--- src/rtl/frame_buf_reader.sv ---
// frame_buf_reader: read-side raster scan engine for frame_buf.
// Generates raster counters, drives the active-low read strobe, captures the
// returned pixels and presents them with aligned de/hsync/vsync/frame_start.
module frame_buf_reader #(
    parameter int DATA_WIDTH = 24,
    parameter int H_ACTIVE   = 640,
    parameter int H_FP       = 16,
    parameter int H_SYNC     = 96,
    parameter int H_BP       = 48,
    parameter int V_ACTIVE   = 480,
    parameter int V_FP       = 10,
    parameter int V_SYNC     = 2,
    parameter int V_BP       = 33
) (
    input  logic                  rd_clk,
    input  logic                  reset,
    input  logic                  enable,
    input  logic                  fb_ready,
    input  logic [DATA_WIDTH-1:0] data_in,
    output logic                  rd_en_out,
    output logic [DATA_WIDTH-1:0] pix_data,
    output logic                  de,
    output logic                  hsync,
    output logic                  vsync,
    output logic                  frame_start,
    output logic                  underflow
);

    localparam int H_TOTAL = H_ACTIVE + H_FP + H_SYNC + H_BP;
    localparam int V_TOTAL = V_ACTIVE + V_FP + V_SYNC + V_BP;
    localparam int H_W     = $clog2(H_TOTAL);
    localparam int V_W     = $clog2(V_TOTAL);

    localparam int H_SYNC_START = H_ACTIVE + H_FP;
    localparam int H_SYNC_END   = H_ACTIVE + H_FP + H_SYNC;
    localparam int V_SYNC_START = V_ACTIVE + V_FP;
    localparam int V_SYNC_END   = V_ACTIVE + V_FP + V_SYNC;

    localparam logic [H_W-1:0] H_LAST = H_W'(H_TOTAL - 1);
    localparam logic [V_W-1:0] V_LAST = V_W'(V_TOTAL - 1);

    typedef enum logic [1:0] {
        ST_IDLE,
        ST_WAIT,
        ST_SCAN
    } state_t;

    state_t state_q, state_d;

    logic [H_W-1:0] h_cnt_q, h_cnt_d;
    logic [V_W-1:0] v_cnt_q, v_cnt_d;

    // Raster position decode for the current cycle
    logic in_scan;
    logic act_now;
    logic hs_now;
    logic vs_now;
    logic fs_now;
    logic end_of_line;
    logic end_of_frame;

    // Three-stage alignment pipeline for the timing flags
    logic act_p1_q, act_p1_d;
    logic act_p2_q, act_p2_d;
    logic hs_p1_q,  hs_p1_d;
    logic hs_p2_q,  hs_p2_d;
    logic vs_p1_q,  vs_p1_d;
    logic vs_p2_q,  vs_p2_d;
    logic fs_p1_q,  fs_p1_d;
    logic fs_p2_q,  fs_p2_d;

    // Registered outputs
    logic                  rd_en_q,       rd_en_d;
    logic [DATA_WIDTH-1:0] pix_data_q,    pix_data_d;
    logic                  de_q,          de_d;
    logic                  hsync_q,       hsync_d;
    logic                  vsync_q,       vsync_d;
    logic                  frame_start_q, frame_start_d;
    logic                  underflow_q,   underflow_d;

    // Decode where the counters sit in the raster; everything is gated by SCAN
    always_comb begin
        in_scan      = (state_q == ST_SCAN);
        act_now      = in_scan && (int'(h_cnt_q) < H_ACTIVE) && (int'(v_cnt_q) < V_ACTIVE);
        hs_now       = in_scan && (int'(h_cnt_q) >= H_SYNC_START) && (int'(h_cnt_q) < H_SYNC_END);
        vs_now       = in_scan && (int'(v_cnt_q) >= V_SYNC_START) && (int'(v_cnt_q) < V_SYNC_END);
        fs_now       = in_scan && (h_cnt_q == '0) && (v_cnt_q == '0);
        end_of_line  = (h_cnt_q == H_LAST);
        end_of_frame = end_of_line && (v_cnt_q == V_LAST);
    end

    // Next-state logic: SCAN only re-evaluates enable/fb_ready at end of frame
    always_comb begin
        state_d = state_q;
        case (state_q)
            ST_IDLE: begin
                if (enable) begin
                    state_d = ST_WAIT;
                end
            end
            ST_WAIT: begin
                if (!enable) begin
                    state_d = ST_IDLE;
                end else if (fb_ready) begin
                    state_d = ST_SCAN;
                end
            end
            ST_SCAN: begin
                if (end_of_frame) begin
                    if (!enable) begin
                        state_d = ST_IDLE;
                    end else if (!fb_ready) begin
                        state_d = ST_WAIT;
                    end
                end
            end
            default: begin
                state_d = ST_IDLE;
            end
        endcase
    end

    // Raster counters run only in SCAN; they wrap to 0 at the end of a frame,
    // which is also the value they hold in IDLE and WAIT
    always_comb begin
        h_cnt_d = '0;
        v_cnt_d = '0;
        if (in_scan) begin
            if (end_of_line) begin
                h_cnt_d = '0;
                if (end_of_frame) begin
                    v_cnt_d = '0;
                end else begin
                    v_cnt_d = v_cnt_q + 1'b1;
                end
            end else begin
                h_cnt_d = h_cnt_q + 1'b1;
                v_cnt_d = v_cnt_q;
            end
        end
    end

    // Read strobe, flag pipeline, pixel capture and sticky underflow
    always_comb begin
        rd_en_d       = ~act_now;
        act_p1_d      = act_now;
        act_p2_d      = act_p1_q;
        hs_p1_d       = hs_now;
        hs_p2_d       = hs_p1_q;
        vs_p1_d       = vs_now;
        vs_p2_d       = vs_p1_q;
        fs_p1_d       = fs_now;
        fs_p2_d       = fs_p1_q;
        de_d          = act_p2_q;
        hsync_d       = ~hs_p2_q;
        vsync_d       = ~vs_p2_q;
        frame_start_d = fs_p2_q;
        pix_data_d    = '0;
        if (act_p2_q) begin
            pix_data_d = data_in;
        end
        underflow_d   = underflow_q | (act_now & ~fb_ready);
    end

    // State and counter registers with synchronous active-low reset
    always_ff @(posedge rd_clk) begin
        if (!reset) begin
            state_q <= ST_IDLE;
            h_cnt_q <= '0;
            v_cnt_q <= '0;
        end else begin
            state_q <= state_d;
            h_cnt_q <= h_cnt_d;
            v_cnt_q <= v_cnt_d;
        end
    end

    // Pipeline and output registers; reset flushes the pipeline to idle levels
    always_ff @(posedge rd_clk) begin
        if (!reset) begin
            act_p1_q      <= 1'b0;
            act_p2_q      <= 1'b0;
            hs_p1_q       <= 1'b0;
            hs_p2_q       <= 1'b0;
            vs_p1_q       <= 1'b0;
            vs_p2_q       <= 1'b0;
            fs_p1_q       <= 1'b0;
            fs_p2_q       <= 1'b0;
            rd_en_q       <= 1'b1;
            pix_data_q    <= '0;
            de_q          <= 1'b0;
            hsync_q       <= 1'b1;
            vsync_q       <= 1'b1;
            frame_start_q <= 1'b0;
            underflow_q   <= 1'b0;
        end else begin
            act_p1_q      <= act_p1_d;
            act_p2_q      <= act_p2_d;
            hs_p1_q       <= hs_p1_d;
            hs_p2_q       <= hs_p2_d;
            vs_p1_q       <= vs_p1_d;
            vs_p2_q       <= vs_p2_d;
            fs_p1_q       <= fs_p1_d;
            fs_p2_q       <= fs_p2_d;
            rd_en_q       <= rd_en_d;
            pix_data_q    <= pix_data_d;
            de_q          <= de_d;
            hsync_q       <= hsync_d;
            vsync_q       <= vsync_d;
            frame_start_q <= frame_start_d;
            underflow_q   <= underflow_d;
        end
    end

    assign rd_en_out   = rd_en_q;
    assign pix_data    = pix_data_q;
    assign de          = de_q;
    assign hsync       = hsync_q;
    assign vsync       = vsync_q;
    assign frame_start = frame_start_q;
    assign underflow   = underflow_q;

endmodule

--- config.mk ---
export PLATFORM = ihp-sg13g2
export DESIGN_NAME = frame_buf_reader
export DESIGN_NICKNAME = d
export VERILOG_FILES = /design/src/rtl/frame_buf_reader.sv
export SDC_FILE = /design/constraint.sdc
export NUM_CORES = 1
export LEC_CHECK = 0
export BUFFER_PORTS_ARGS = -buffer_cell sg13g2_buf_2
export CAP_MARGIN = 10
export CORE_UTILIZATION = 35
export CTS_BUF_LIST = sg13g2_buf_16
export DETAILED_ROUTE_END_ITERATION = 6
export GPL_TIMING_DRIVEN = 0
export PLACE_DENSITY = 0.66
export SLEW_MARGIN = 20
export SYNTH_ARGS = -nofsm -noshare
export SYNTH_HDL_FRONTEND = slang
export SYNTH_SLANG_ARGS = --single-unit
--- constraint.sdc ---
create_clock -name rd_clk -period 1.3 [get_ports rd_clk]
set_input_delay 0.13 -clock rd_clk [delete_from_list [all_inputs] [get_ports rd_clk]]
set_output_delay 0.13 -clock rd_clk [all_outputs]
set_load 0.02 [all_outputs]
--- ihp-sg13g2_excerpts/config.mk ---
# Excerpt of ihp-sg13g2/config.mk
# A value set with ?= is a default, which the design's own settings replace.
export DONT_USE_CELLS += \
sg13g2_lgcp_1 \
sg13g2_sighold \
sg13g2_slgcp_1 \
sg13g2_dfrbp_2
export MIN_ROUTING_LAYER    ?= Metal2
export MAX_ROUTING_LAYER    ?= Metal5
--- ihp-sg13g2_excerpts/tech.lef ---
# Excerpt of ihp-sg13g2/lef/sg13g2_tech.lef
LAYER Metal2
  TYPE ROUTING ;
  DIRECTION VERTICAL ;
  PITCH 0.48 ;
  WIDTH 0.20 ;
END Metal2
LAYER Metal3
  TYPE ROUTING ;
  DIRECTION HORIZONTAL ;
  PITCH 0.42 ;
  WIDTH 0.20 ;
END Metal3
LAYER Metal4
  TYPE ROUTING ;
  DIRECTION VERTICAL ;
  PITCH 0.48 ;
  WIDTH 0.20 ;
END Metal4
LAYER Metal5
  TYPE ROUTING ;
  DIRECTION HORIZONTAL ;
  PITCH 0.42 ;
  WIDTH 0.20 ;
END Metal5
# Excerpt of ihp-sg13g2/lef/sg13g2_stdcell.lef
SITE CoreSite
  CLASS CORE ;
  SIZE 0.48 BY 3.78 ;
END CoreSite
--- ihp-sg13g2_excerpts/setRC.tcl ---
# Excerpt of ihp-sg13g2/setRC.tcl
# Resistance in kohm and capacitance in pF, per um of wire. Final timing uses extracted values instead.
set_layer_rc -layer Metal2 -resistance 2.53519E-03 -capacitance 1.69121E-04
set_layer_rc -layer Metal3 -resistance 1.54329E-03 -capacitance 1.82832E-04
set_layer_rc -layer Metal4 -resistance 6.31424E-04 -capacitance 1.66454E-04
set_layer_rc -layer Metal5 -resistance 6.84051E-04 -capacitance 8.57431E-05
set_wire_rc -signal -resistance 2.07259E-03 -capacitance 1.73072E-04
set_wire_rc -clock -resistance 2.48603E-03 -capacitance 1.44812E-04
--- ihp-sg13g2_excerpts/cells.lib ---
/* An excerpt, not the whole library; the values are those that the flow read. It holds, for a
   selection of cell families, the type with the most total area after synthesis of run 1. Some
   cells of the worst setup path after layout of run 1 are included. Delay tables are given for some
   arcs of that path. Further tables are examples, with their first few index points only.
   Everything else is left out. */
/* ihp-sg13g2/lib/sg13g2_stdcell_typ_1p20V_25C.lib */
library (sg13g2_stdcell_typ_1p20V_25C) {
  delay_model : table_lookup;
  capacitive_load_unit (1,pf);
  leakage_power_unit : "1pW";
  time_unit : "1ns";
  voltage_unit : "1V";
  input_threshold_pct_fall : 50;
  input_threshold_pct_rise : 50;
  nom_temperature : 25;
  nom_voltage : 1.2;
  output_threshold_pct_fall : 50;
  output_threshold_pct_rise : 50;
  slew_lower_threshold_pct_fall : 20;
  slew_lower_threshold_pct_rise : 20;
  slew_upper_threshold_pct_fall : 80;
  slew_upper_threshold_pct_rise : 80;
  operating_conditions (sg13g2_stdcell_typ_1p20V_25C) {
    process : 1;
    temperature : 25;
    voltage : 1.2;
  }
  power_lut_template (POWER_7x7ds1) {
    variable_1 : input_transition_time;
    variable_2 : total_output_net_capacitance;
  }
  lu_table_template (TIMING_DELAY_7x7ds1) {
    variable_1 : input_net_transition;
    variable_2 : total_output_net_capacitance;
  }
  power_lut_template (passive_POWER_7x1ds1) {
    variable_1 : input_transition_time;
  }
  cell (sg13g2_and2_1) {
    area : 9.072;
    cell_leakage_power : 137.61;
    pin (X) {
      direction : "output";
      function : "(A*B)";
      max_capacitance : 0.3;
      internal_power () {
        related_pin : "B";
        rise_power (POWER_7x7ds1) {
          index_1 ("0.0186, 0.0966");
          index_2 ("0.001, 0.0234, 0.039");
          values ( \
            "0.00794628, 0.00835555, 0.00835794", \
            "0.00769558, 0.00806195, 0.00815991" \
          );
        }
      }
    }
    pin (A) {
      direction : "input";
      capacitance : 0.00254256;
    }
    pin (B) {
      direction : "input";
      capacitance : 0.00253612;
    }
  }
  cell (sg13g2_dfrbpq_1) {
    area : 48.9888;
    cell_leakage_power : 510.516;
    pin (Q) {
      direction : "output";
      function : "IQ";
      max_capacitance : 0.3;
    }
    pin (CLK) {
      direction : "input";
      capacitance : 0.00276968;
      internal_power () {
        rise_power (passive_POWER_7x1ds1) {
          index_1 ("0.0186, 0.0966");
          values ( \
            "0.0110468, 0.0106605" \
          );
        }
      }
    }
    pin (D) {
      direction : "input";
      capacitance : 0.00141962;
    }
    pin (RESET_B) {
      direction : "input";
      capacitance : 0.00508666;
    }
    ff (IQ,IQN) {
      clear : "RESET_B'";
      clocked_on : "CLK";
      next_state : "D";
    }
  }
  cell (sg13g2_dfrbpq_2) {
    area : 50.8032;
    pin (Q) {
      direction : "output";
      function : "IQ";
      max_capacitance : 0.6;
      timing () {
        related_pin : "CLK";
        timing_sense : non_unate;
        timing_type : rising_edge;
        cell_rise (TIMING_DELAY_7x7ds1) {
          index_1 ("0.0186, 0.0966, 0.174, 0.3294, 0.6408, 1.263, 2.5074");
          index_2 ("0.001, 0.0468, 0.078, 0.1296, 0.216, 0.36, 0.6");
          values ( \
            "0.167479, 0.239245, 0.282804, 0.354412, 0.474129, 0.673521, 1.006", \
            "0.205028, 0.276785, 0.320311, 0.392013, 0.511729, 0.711206, 1.04357", \
            "0.230715, 0.302456, 0.345941, 0.417511, 0.537241, 0.736556, 1.0695", \
            "0.269105, 0.340814, 0.384362, 0.455974, 0.575667, 0.774967, 1.10725", \
            "0.3243, 0.396061, 0.439583, 0.511148, 0.630938, 0.830225, 1.16242", \
            "0.400433, 0.47233, 0.515871, 0.587529, 0.707205, 0.906748, 1.23883", \
            "0.502744, 0.575123, 0.618683, 0.690349, 0.810033, 1.00941, 1.34157" \
          );
        }
      }
    }
    pin (CLK) {
      direction : "input";
      capacitance : 0.00277906;
    }
    pin (D) {
      direction : "input";
      capacitance : 0.00142328;
    }
    pin (RESET_B) {
      direction : "input";
      capacitance : 0.00513072;
    }
    ff (IQ,IQN) {
      clear : "RESET_B'";
      clocked_on : "CLK";
      next_state : "D";
    }
  }
  cell (sg13g2_nor2_1) {
    area : 7.2576;
    cell_leakage_power : 82.9235;
    pin (Y) {
      direction : "output";
      function : "!(A+B)";
      max_capacitance : 0.3;
    }
    pin (A) {
      direction : "input";
      capacitance : 0.00304068;
    }
    pin (B) {
      direction : "input";
      capacitance : 0.00291906;
    }
  }
  cell (sg13g2_nor4_2) {
    area : 21.7728;
    pin (Y) {
      direction : "output";
      function : "!(A+B+C+D)";
      max_capacitance : 0.6;
      timing () {
        related_pin : "B";
        timing_sense : negative_unate;
        timing_type : combinational;
        cell_rise (TIMING_DELAY_7x7ds1) {
          index_1 ("0.0186, 0.0966, 0.174, 0.3294, 0.6408, 1.263, 2.5074");
          index_2 ("0.001, 0.0468, 0.078, 0.1296, 0.216, 0.36, 0.6");
          values ( \
            "0.106402, 0.381209, 0.565723, 0.870422, 1.38039, 2.23012, 3.64633", \
            "0.131772, 0.407908, 0.592791, 0.898184, 1.40872, 2.25888, 3.6756", \
            "0.148284, 0.429142, 0.614416, 0.91995, 1.43094, 2.28123, 3.69725", \
            "0.171035, 0.469407, 0.655678, 0.961455, 1.47611, 2.32276, 3.73989", \
            "0.198486, 0.541047, 0.735455, 1.04524, 1.55715, 2.40812, 3.82583", \
            "0.229612, 0.652975, 0.869757, 1.19948, 1.724, 2.5772, 3.99471", \
            "0.283305, 0.82364, 1.08197, 1.45514, 2.02385, 2.90841, 4.33699" \
          );
        }
      }
    }
    pin (A) {
      direction : "input";
      capacitance : 0.00575888;
    }
    pin (B) {
      direction : "input";
      capacitance : 0.00571716;
    }
    pin (C) {
      direction : "input";
      capacitance : 0.00567206;
    }
    pin (D) {
      direction : "input";
      capacitance : 0.00553397;
    }
  }
  cell (sg13g2_xnor2_1) {
    area : 14.5152;
    cell_leakage_power : 194.767;
    pin (Y) {
      direction : "output";
      function : "!(A^B)";
      max_capacitance : 0.3;
    }
    pin (A) {
      direction : "input";
      capacitance : 0.00562179;
    }
    pin (B) {
      direction : "input";
      capacitance : 0.00508831;
    }
  }
}
-- Word-level counts from Yosys, hierarchy flattened
Cells that the tools add are included.
- add/subtract/negate cells: 2
- multipliers: 0
- divide/modulo/power cells: 0
- $lt $le $gt $ge: 6
- eq/ne operators: 8
- shift-type cells: 0
- mux-type cells: 8
- bitwise gates (word level): 8
- reductions and logical operators: 16
- operators by type and width (cell ; count):
    adder 10 x 1 -> 10 bit (second input constant) ; 2
    == test 10 bit (second input constant) ; 2
    logical NOT 10 bit ; 2
    less-than comparator 10 bit (second input constant) ; 2
    less-than comparator 10 x 9 -> 1 bit (second input constant) ; 2
    two-way mux 2 bit ; 6
    >= comparator 10 bit (second input constant) ; 1
    >= comparator 10 x 9 -> 1 bit (second input constant) ; 1
    two-way mux 10 bit ; 1
    logical AND 1 bit ; 9
    inequality test 3 bit (second input constant) ; 2
    NOT 1 bit ; 6
    one-hot mux 2 bit (3 select lines) ; 1
    AND reduction 2 bit ; 2
    AND reduction 4 bit ; 1
    OR reduction 3 bit ; 1
    == test 2 x 1 -> 1 bit (second input constant) ; 1
    == test 2 bit (second input constant) ; 1
    logical NOT 2 bit ; 1
    inequality test 2 x 1 -> 1 bit (second input constant) ; 1
    inequality test 2 bit (second input constant) ; 1
    AND 1 bit ; 1
    bitwise OR 1 bit ; 1
- register bits after elaboration: 60
- bits in latches: 0
- bits in writable memories: 0
- bits in read-only memories: 0
- output and inout bits: 30
- memories kept: 0

-- Depth between registers and ports, before layout
Gate-level depths: netlist of run 1.
- word-level depth: 5
- mapped depth: 6

-- Least setup slack after synthesis of run 1
No wires, ideal clock.
- path type: register to register
- start: reg h_cnt_q[0]
- end: reg v_cnt_q[7]
- library setup time: 124 ps
- arrival time: 1097 ps
- required time: 1176 ps
- path slack: 79 ps
- cell stages (with the launch flop): 7
- period minus slack after synthesis: 1221 ps
- cells stage by stage: dfrbpq_1 nand4_1 or4_1 buf_2 nor4_1 xnor2_1 nor2_1
- longest elaborated chain between the ends: 3
- RTL lines (item ; RTL line ; RTL):
    start, declared ; 50 ; logic [H_W-1:0] h_cnt_q, h_cnt_d;
    start signal, assigned ; 173 ; h_cnt_q <= h_cnt_d;
    == test 10 bit * ; 88 ; end_of_line = (h_cnt_q == H_LAST);
    logical AND 1 bit ; 89 ; end_of_frame = end_of_line && (v_cnt_q == V_LAST);
    two-way mux 10 bit ; 131 ; if (end_of_frame) begin
    end signal, assigned ; 174 ; v_cnt_q <= v_cnt_d;
    end, declared ; 51 ; logic [V_W-1:0] v_cnt_q, v_cnt_d;
Every way passes the cells marked *; elsewhere a longest branch is shown, timed or not.
A chain may end at the register's enable or synchronous reset.

-- Worst setup path in the final report of run 1
- start: reg h_cnt_q[3]
- end: reg v_cnt_q[3]
Same word-level chain as after synthesis.

-- Cells and area after synthesis of run 1, for the excerpt's cell types
- instances and area (cell ; count ; total area (um^2)):
    dfrbpq_1 ; 60 ; 2939.3
    and2_1 ; 32 ; 290.3
    nor2_1 ; 23 ; 166.9
    xnor2_1 ; 10 ; 145.2
    nor4_2 ; 3 ; 65.3
    other types (20) ; 74 ; 722.1
    total ; 202 ; 4329.2

-- Cell delays on the worst setup path of the routed design of run 1
Extracted parasitics: loads include the wires, and delays are computed at the effective capacitance, not at the whole load.
- path type: register to register
- launch clock arrival: 0.2029 ns
- arcs (cell ; timing arc ; transitions ; input wire delay (ns) ; input transition (ns) ; fanout ; load capacitance (pF) ; cell delay (ns) ; output arrival (ns)):
    dfrbpq_2 ; CLK to Q ; rise to rise ; 0.0000 ; 0.0216 ; 3 ; 0.0170 ; 0.1939 ; 0.3968
    nand4_1 ; D to Y ; rise to fall ; 0.0003 ; 0.0474 ; 2 ; 0.0098 ; 0.1627 ; 0.5598
    buf_2 ; A to X ; fall to fall ; 0.0000 ; 0.1414 ; 2 ; 0.0135 ; 0.1285 ; 0.6883
    nor4_2 ; B to Y ; fall to rise ; 0.0002 ; 0.0365 ; 3 ; 0.0128 ; 0.1828 ; 0.8713
    buf_2 ; A to X ; rise to rise ; 0.0002 ; 0.1697 ; 2 ; 0.0093 ; 0.1295 ; 1.0009
    nand4_1 ; D to Y ; rise to fall ; 0.0001 ; 0.0365 ; 1 ; 0.0090 ; 0.1524 ; 1.1534
    xor2_1 ; A to X ; fall to fall ; 0.0001 ; 0.1443 ; 1 ; 0.0056 ; 0.1417 ; 1.2953
    nor2_1 ; B to Y ; fall to rise ; 0.0000 ; 0.0663 ; 1 ; 0.0048 ; 0.0730 ; 1.3684
- arrival time: 1.3684 ns
- required time: 1.3767 ns
- path slack: 0.0083 ns

==> out/summary.txt, run 1 <==
Status - complete, but fails checks
Failing checks - fanout limit
Buffers & Inverters on Critical Path - 2
Hold Path Class - input port to register
Worst slew pin tran - 296 ps
Height of the chip - 146 um
Crit path max-delay family - simple AND/OR/NAND/NOR gates
Max-fanout violation count - 1
Gr ovfl total - 0
Starting Density - 0.356
Post-route clock period utilization - 0.994
Row cnt - 29
Crit-path max cell delay - 190 ps
Multi-input combinational cell area - 1320 um^2
Number of antenna diodes - 0
FF+latch count, synth - 60
Min cycle time layout - 1290 ps
Root buf cell - buf_16
Synth Cell Area - 4330 um^2
Seq/Total Area, Yosys - 0.679
Syn_area_per_cell - 21.4 um^2
Fmax - 774 MHz
Routed Antenna Nets - 0
Initial antenna violation count - 0
CP endpoint kind - register
Busiest grt layer - Metal2
Crit path max fanout - 3
PwrDens - 824 nW/um^2
CORE AREA - 12200 um^2
Vias in the first global route - 1771
DP Area - 5300 um^2
CP max stage cell - dfrbpq_2
Final #Nets - 382
CTS tree - built
# DRC - 0
IO buf count - 57
RSZ-0062 raised after global routing - true
Clk sinks - 60
Final TNS setup - 0 ps
Yosys warns - 1
GPL Wtd Cong - 0.480
Worst clock skew - 6.45 ps
Min-delay src - data_in[18]
Largest net degree at the start of global routing - 17
Final WL - 7390 um
Max_slew headroom - 0.882
Die area - 21400 um^2
# fillers - 658
Commonest non-fill, non-tap cells in the layout - 60 x buf_2, 60 x tiehi, 56 x dfrbpq_1
Post-layout instance area - 6220 um^2
Metal4 GRT Util - 0
Later-pin clock latency in the skew report - 210 ps
Critical R2R Launch - h_cnt_q[3]
Metal2 Use GR - 0.118
Setup-failing EPs final - 0
Max Root-Sink Buffers - 2
Crit path from - h_cnt_q[3]
CTS buffer count - 17
Routing usage on Metal3 - 0.0806
Final hold vios - 0
DP Wirelength - 5220 um
Worst-path cell chain - nand4_1, buf_2, nor4_2, buf_2, nand4_1, xor2_1, nor2_1
TAP cells - 0
Vias - 1682
Post-synthesis cell count - 202
Wire per inst - 20.8 um
1st-pass router iterations - 4
Worst Path Arrival - 1370 ps
Clock transition at the registers of the reported paths - 20 ps
Die W - 146 um
LEAKAGE - 0.415 uW
Critical Setup Path Class - register to register
Max-Cap Viols - 0
Initial DRC Count - 95
Critical Path Start Type - register
First-pass GRT wire length - 11300 um
Register area - 2950 um^2
Io pins - 58
Req. time, crit path - 1380 ps
Via/cell ratio - 4.72
Max-slew violation count - 0
All-Layer GR Usage - 0.0485
Share of cells above drive strength 1 - 0.244
WHS - 66.9 ps
Synth cell types - 25
Peak supply drop - 18.8 mV
Synth-to-Final Area Change - 43.8%
Htree depth - 4
final cells by class:
class                           count  share of cell area
Timing Repair Buffer               74               0.103
Tie cell                           60              0.0700
Clock buffer                       17               0.124
Sequential cell                    60               0.473
Buffer                              7             0.00845
Multi-Input combinational cell    129               0.213
Clock inverter                      4             0.00350
Inverter                            5             0.00437
logic make-up after synthesis:
group	synth area share
other	0.00168
AND/OR/NAND/NOR	0.220
flip-flops	0.679
XOR/XNOR	0.0637
AO/OA/AOI/OAI	0.0168
buffers and inverters	0.0184
worst reg2reg max path, stage delays in order (launching register included):
cell and delay (ps):
dfrbpq_2 190, nand4_1 160, buf_2 130, nor4_2 180, buf_2 130, nand4_1 150, xor2_1 140, nor2_1 70
report_power, final:
group / internal (uW) / total (uW) / switching [uW]
logic: 28.2 / 68.2 / 40.0
clock network: 1890 / 2560 / 667
registers: 2500 / 2500 / 2.43
flip-flops by register name (all words and copies together), names as in the netlist, 2 cells and up:
register,flops
pix_data,24
v_cnt_q,10
state_q,2
h_cnt_q,10
metal layers:
layer / routed length [um] / vias to the layer above
Metal1: - / 963
Metal2: 3970 / 711
Metal3: 3390 / 8
Metal4: 30 / 0
Metal5: 0 / -
Yosys cell counts, drive strengths merged:
library cell / n / area [um^2]
nor2: 23 / 167
nor2b: 1 / 9.07
tiehi: 1 / 7.26
or4: 2 / 29.0
nand2: 12 / 87.1
xor2: 9 / 131
nand3b: 2 / 25.4
a21o: 1 / 12.7
nand3: 5 / 45.4
and2: 32 / 290
or2: 1 / 9.07
nand2b: 2 / 18.1
nand4: 7 / 76.2
inv: 5 / 27.2
o21ai: 3 / 27.2
xnor2: 10 / 145
a21oi: 3 / 32.7
buf: 7 / 52.6
nor3: 6 / 54.4
or3: 1 / 12.7
nor4: 9 / 131
dfrbpq: 60 / 2940
through the flow:
step / instances / worst slack, ps / total power (uW) / util
2_1_floorplan: 261 / 79.3 / 2550 / -
3_3_place_gp: 318 / -116 / 2580 / 0.434
3_5_place_dp: 322 / -133 / 2580 / 0.436
4_1_cts: 347 / 61.9 / 5170 / 0.504
5_1_grt: 356 / -93.3 / 5270 / 0.512
6_report: 356 / 8.33 / 5130 / 0.512
worst paths after layout:
path | end | slack [ps] | cells past startpoint
worst max-delay path | v_cnt_q[3] | 8 | 7
worst min-delay path | pix_data[18] | 70 | 2
worst max register to register | v_cnt_q[3] | 8 | 7
worst min register to register | vsync | 230 | 1
timing repair:
action,4_1_cts,5_1_grt
setup buffers,4,9
pin swaps,1,4
gates resized for setup,0,7
endpoints found under the setup margin,9,7
hold buffers,0,0
Note: power is estimated with default switching activity, not from simulation.
==> inputs of run 2 (changes only) <==
Settings changed: CORE_UTILIZATION 35 to 50, GPL_TIMING_DRIVEN 0 to not set, PLACE_DENSITY 0.66 to 0.84.
Clock period 1.3 ns to 1.7 ns, I/O delays scaled along.
==> run 2 against run 1 <==
  * The flow still finishes with violations (fanout limit)
  * Hold slack improved by 44 ps
  * Sequential power fell by 24%
  * Critical path depth decreased by 2
  * Clock-buffer cell count did not move
  * Worst setup slack better by 340 ps
  * Die area fell by 23%
  * Cell area decreased by 2.7%
  * Via count is 3.6% lower
  * Highest routed layer unchanged
==> out/summary.txt, run 2 (synthesis results as in run 1) <==
Wire per inst - 22.1 um (+6.3%)
Setup-failing EPs final - 0 (unchanged)
Clk sinks - 60 (unchanged)
Root buf cell - buf_16
Largest net degree at the start of global routing - 17 (unchanged)
Io pins - 58 (unchanged)
CTS tree - built
Req. time, crit path - 1780 ps (+400 ps)
Die area - 16400 um^2 (-23%)
Max FFs per register - 24 (unchanged)
Synth-to-Final Area Change - 39.9%
Metal2 Use GR - 0.180 (+0.0622)
Htree depth - 4 (unchanged)
Metal4 GRT Util - 0 (unchanged)
# fillers - 331 (-50%)
Max_slew headroom - 0.893 (+0.0112)
1st-pass router iterations - 4 (unchanged)
Max-Cap Viols - 0 (unchanged)
Multi-input combinational cell area - 1300 um^2 (-1.6%)
Critical Setup Path Class - register to register
Worst slew pin tran - 268 ps (-28.1 ps)
Starting Density - 0.515 (+0.159)
Reg2Reg Setup Slack - 350 ps (+340 ps)
Postcts setup bufs - 0 (-4)
GPL Wtd Cong - 0.436 (-9.3%)
First-pass GRT wire length - 11700 um (+3.0%)
Initial antenna violation count - 0 (unchanged)
PwrDens - 647 nW/um^2 (-22%)
CORE AREA - 8400 um^2 (-31%)
CTS buffer count - 17 (unchanged)
Clock transition at the registers of the reported paths - 20 ps (about the same)
CTS resizes - 0 (unchanged)
TAP cells - 0 (unchanged)
Final TNS setup - 0 ps (unchanged)
Row cnt - 24 (-17%)
LEAKAGE - 0.198 uW (-52%)
Fmax - 740 MHz (-4.4%)
Final #Nets - 364 (-4.7%)
Min cycle time layout - 1350 ps (+60.0 ps)
Max Root-Sink Buffers - 2 (unchanged)
Max-slew violation count - 0 (unchanged)
Failing checks - fanout limit
Post-cts hold buffer count - 0 (unchanged)
Worst Path Arrival - 1430 ps (+60 ps)
Share of cells above drive strength 1 - 0.231 (-0.0136)
Peak supply drop - 5.10 mV (-73%)
Gr ovfl total - 0 (unchanged)
Worst clock skew - 1.96 ps (-4.50 ps)
Register area - 2940 um^2 (-0.25%)
DP Wirelength - 5430 um (+4.0%)
RSZ-0062 raised after global routing - false
Critical Path Start Type - register
Hold Path Class - input port to register
Later-pin clock latency in the skew report - 200 ps (about the same)
Height of the chip - 128 um (-12%)
Status - complete, but fails checks
Via/cell ratio - 4.80 (+1.6%)
Routing usage on Metal3 - 0.0996 (+0.0190)
IO buf count - 57 (unchanged)
Post-route clock period utilization - 0.795 (-0.199)
CP endpoint kind - register
# DRC - 0 (unchanged)
Final WL - 7460 um (+0.91%)
Routed Antenna Nets - 0 (unchanged)
Vias - 1622 (-3.6%)
Core Util, Final - 0.721 (+0.209)
Crit path max fanout - 6 (+3)
Commonest non-fill, non-tap cells in the layout - 60 x dfrbpq_1, 60 x tiehi, 57 x buf_2
All-Layer GR Usage - 0.0675 (+0.0190)
Die W - 128 um (-12%)
Max-fanout violation count - 1 (unchanged)
Number of antenna diodes - 0 (unchanged)
Busiest grt layer - Metal2
Final hold vios - 0 (unchanged)
Initial DRC Count - 83 (-13%)
Vias in the first global route - 1742 (-1.6%)
## run 2: layer usage
metal,wire (um),vias to the layer above
Metal1,-,929
Metal2,4230,684
Metal3,3180,9
Metal4,47,0
Metal5,0,-
## run 2: cell type report
cell class	count	area share
tie cells	60	0.0719
multi-input cells	129	0.215
repair buffers	63	0.0925
flip-flops and latches	60	0.485
clock buffers	17	0.127
clock inverters	4	0.00359
inverters	5	0.00449
## run 2: stage by stage
step / hold slack (ps) / worst slack (ps) / power (uW) / cells / instance area, um^2
2_1_floorplan: 226 / 479 / 1950 / 261 / 4760
3_3_place_gp: 230 / 415 / 1970 / 317 / 5270
3_5_place_dp: 238 / 354 / 1970 / 317 / 5270
4_1_cts: 96.5 / 344 / 3940 / 338 / 6060
5_1_grt: 86.4 / 198 / 4010 / 338 / 6060
6_report: 111 / 348 / 3920 / 338 / 6060
## run 2: final timing paths
kind	from	end	cells past startpoint
hold reg to reg	hs_p2_q	hsync	1
setup reg to reg	h_cnt_q[0]	state_q[0]	5
setup / recovery	h_cnt_q[0]	state_q[0]	5
hold / removal	data_in[18]	pix_data[18]	2
## run 2: worst max-delay path, cell delays in order, from the launching register on
cell and delay [ps]:
dfrbpq_1 230, nand4_1 250, nor4_2 290, nand4_1 210
or3_1 180, a21oi_2 70
## run 2: power by group
part	switching (uW)	internal, uW
Combinational	31.8	20.8
Sequential	2.18	1910
Clock	506	1450
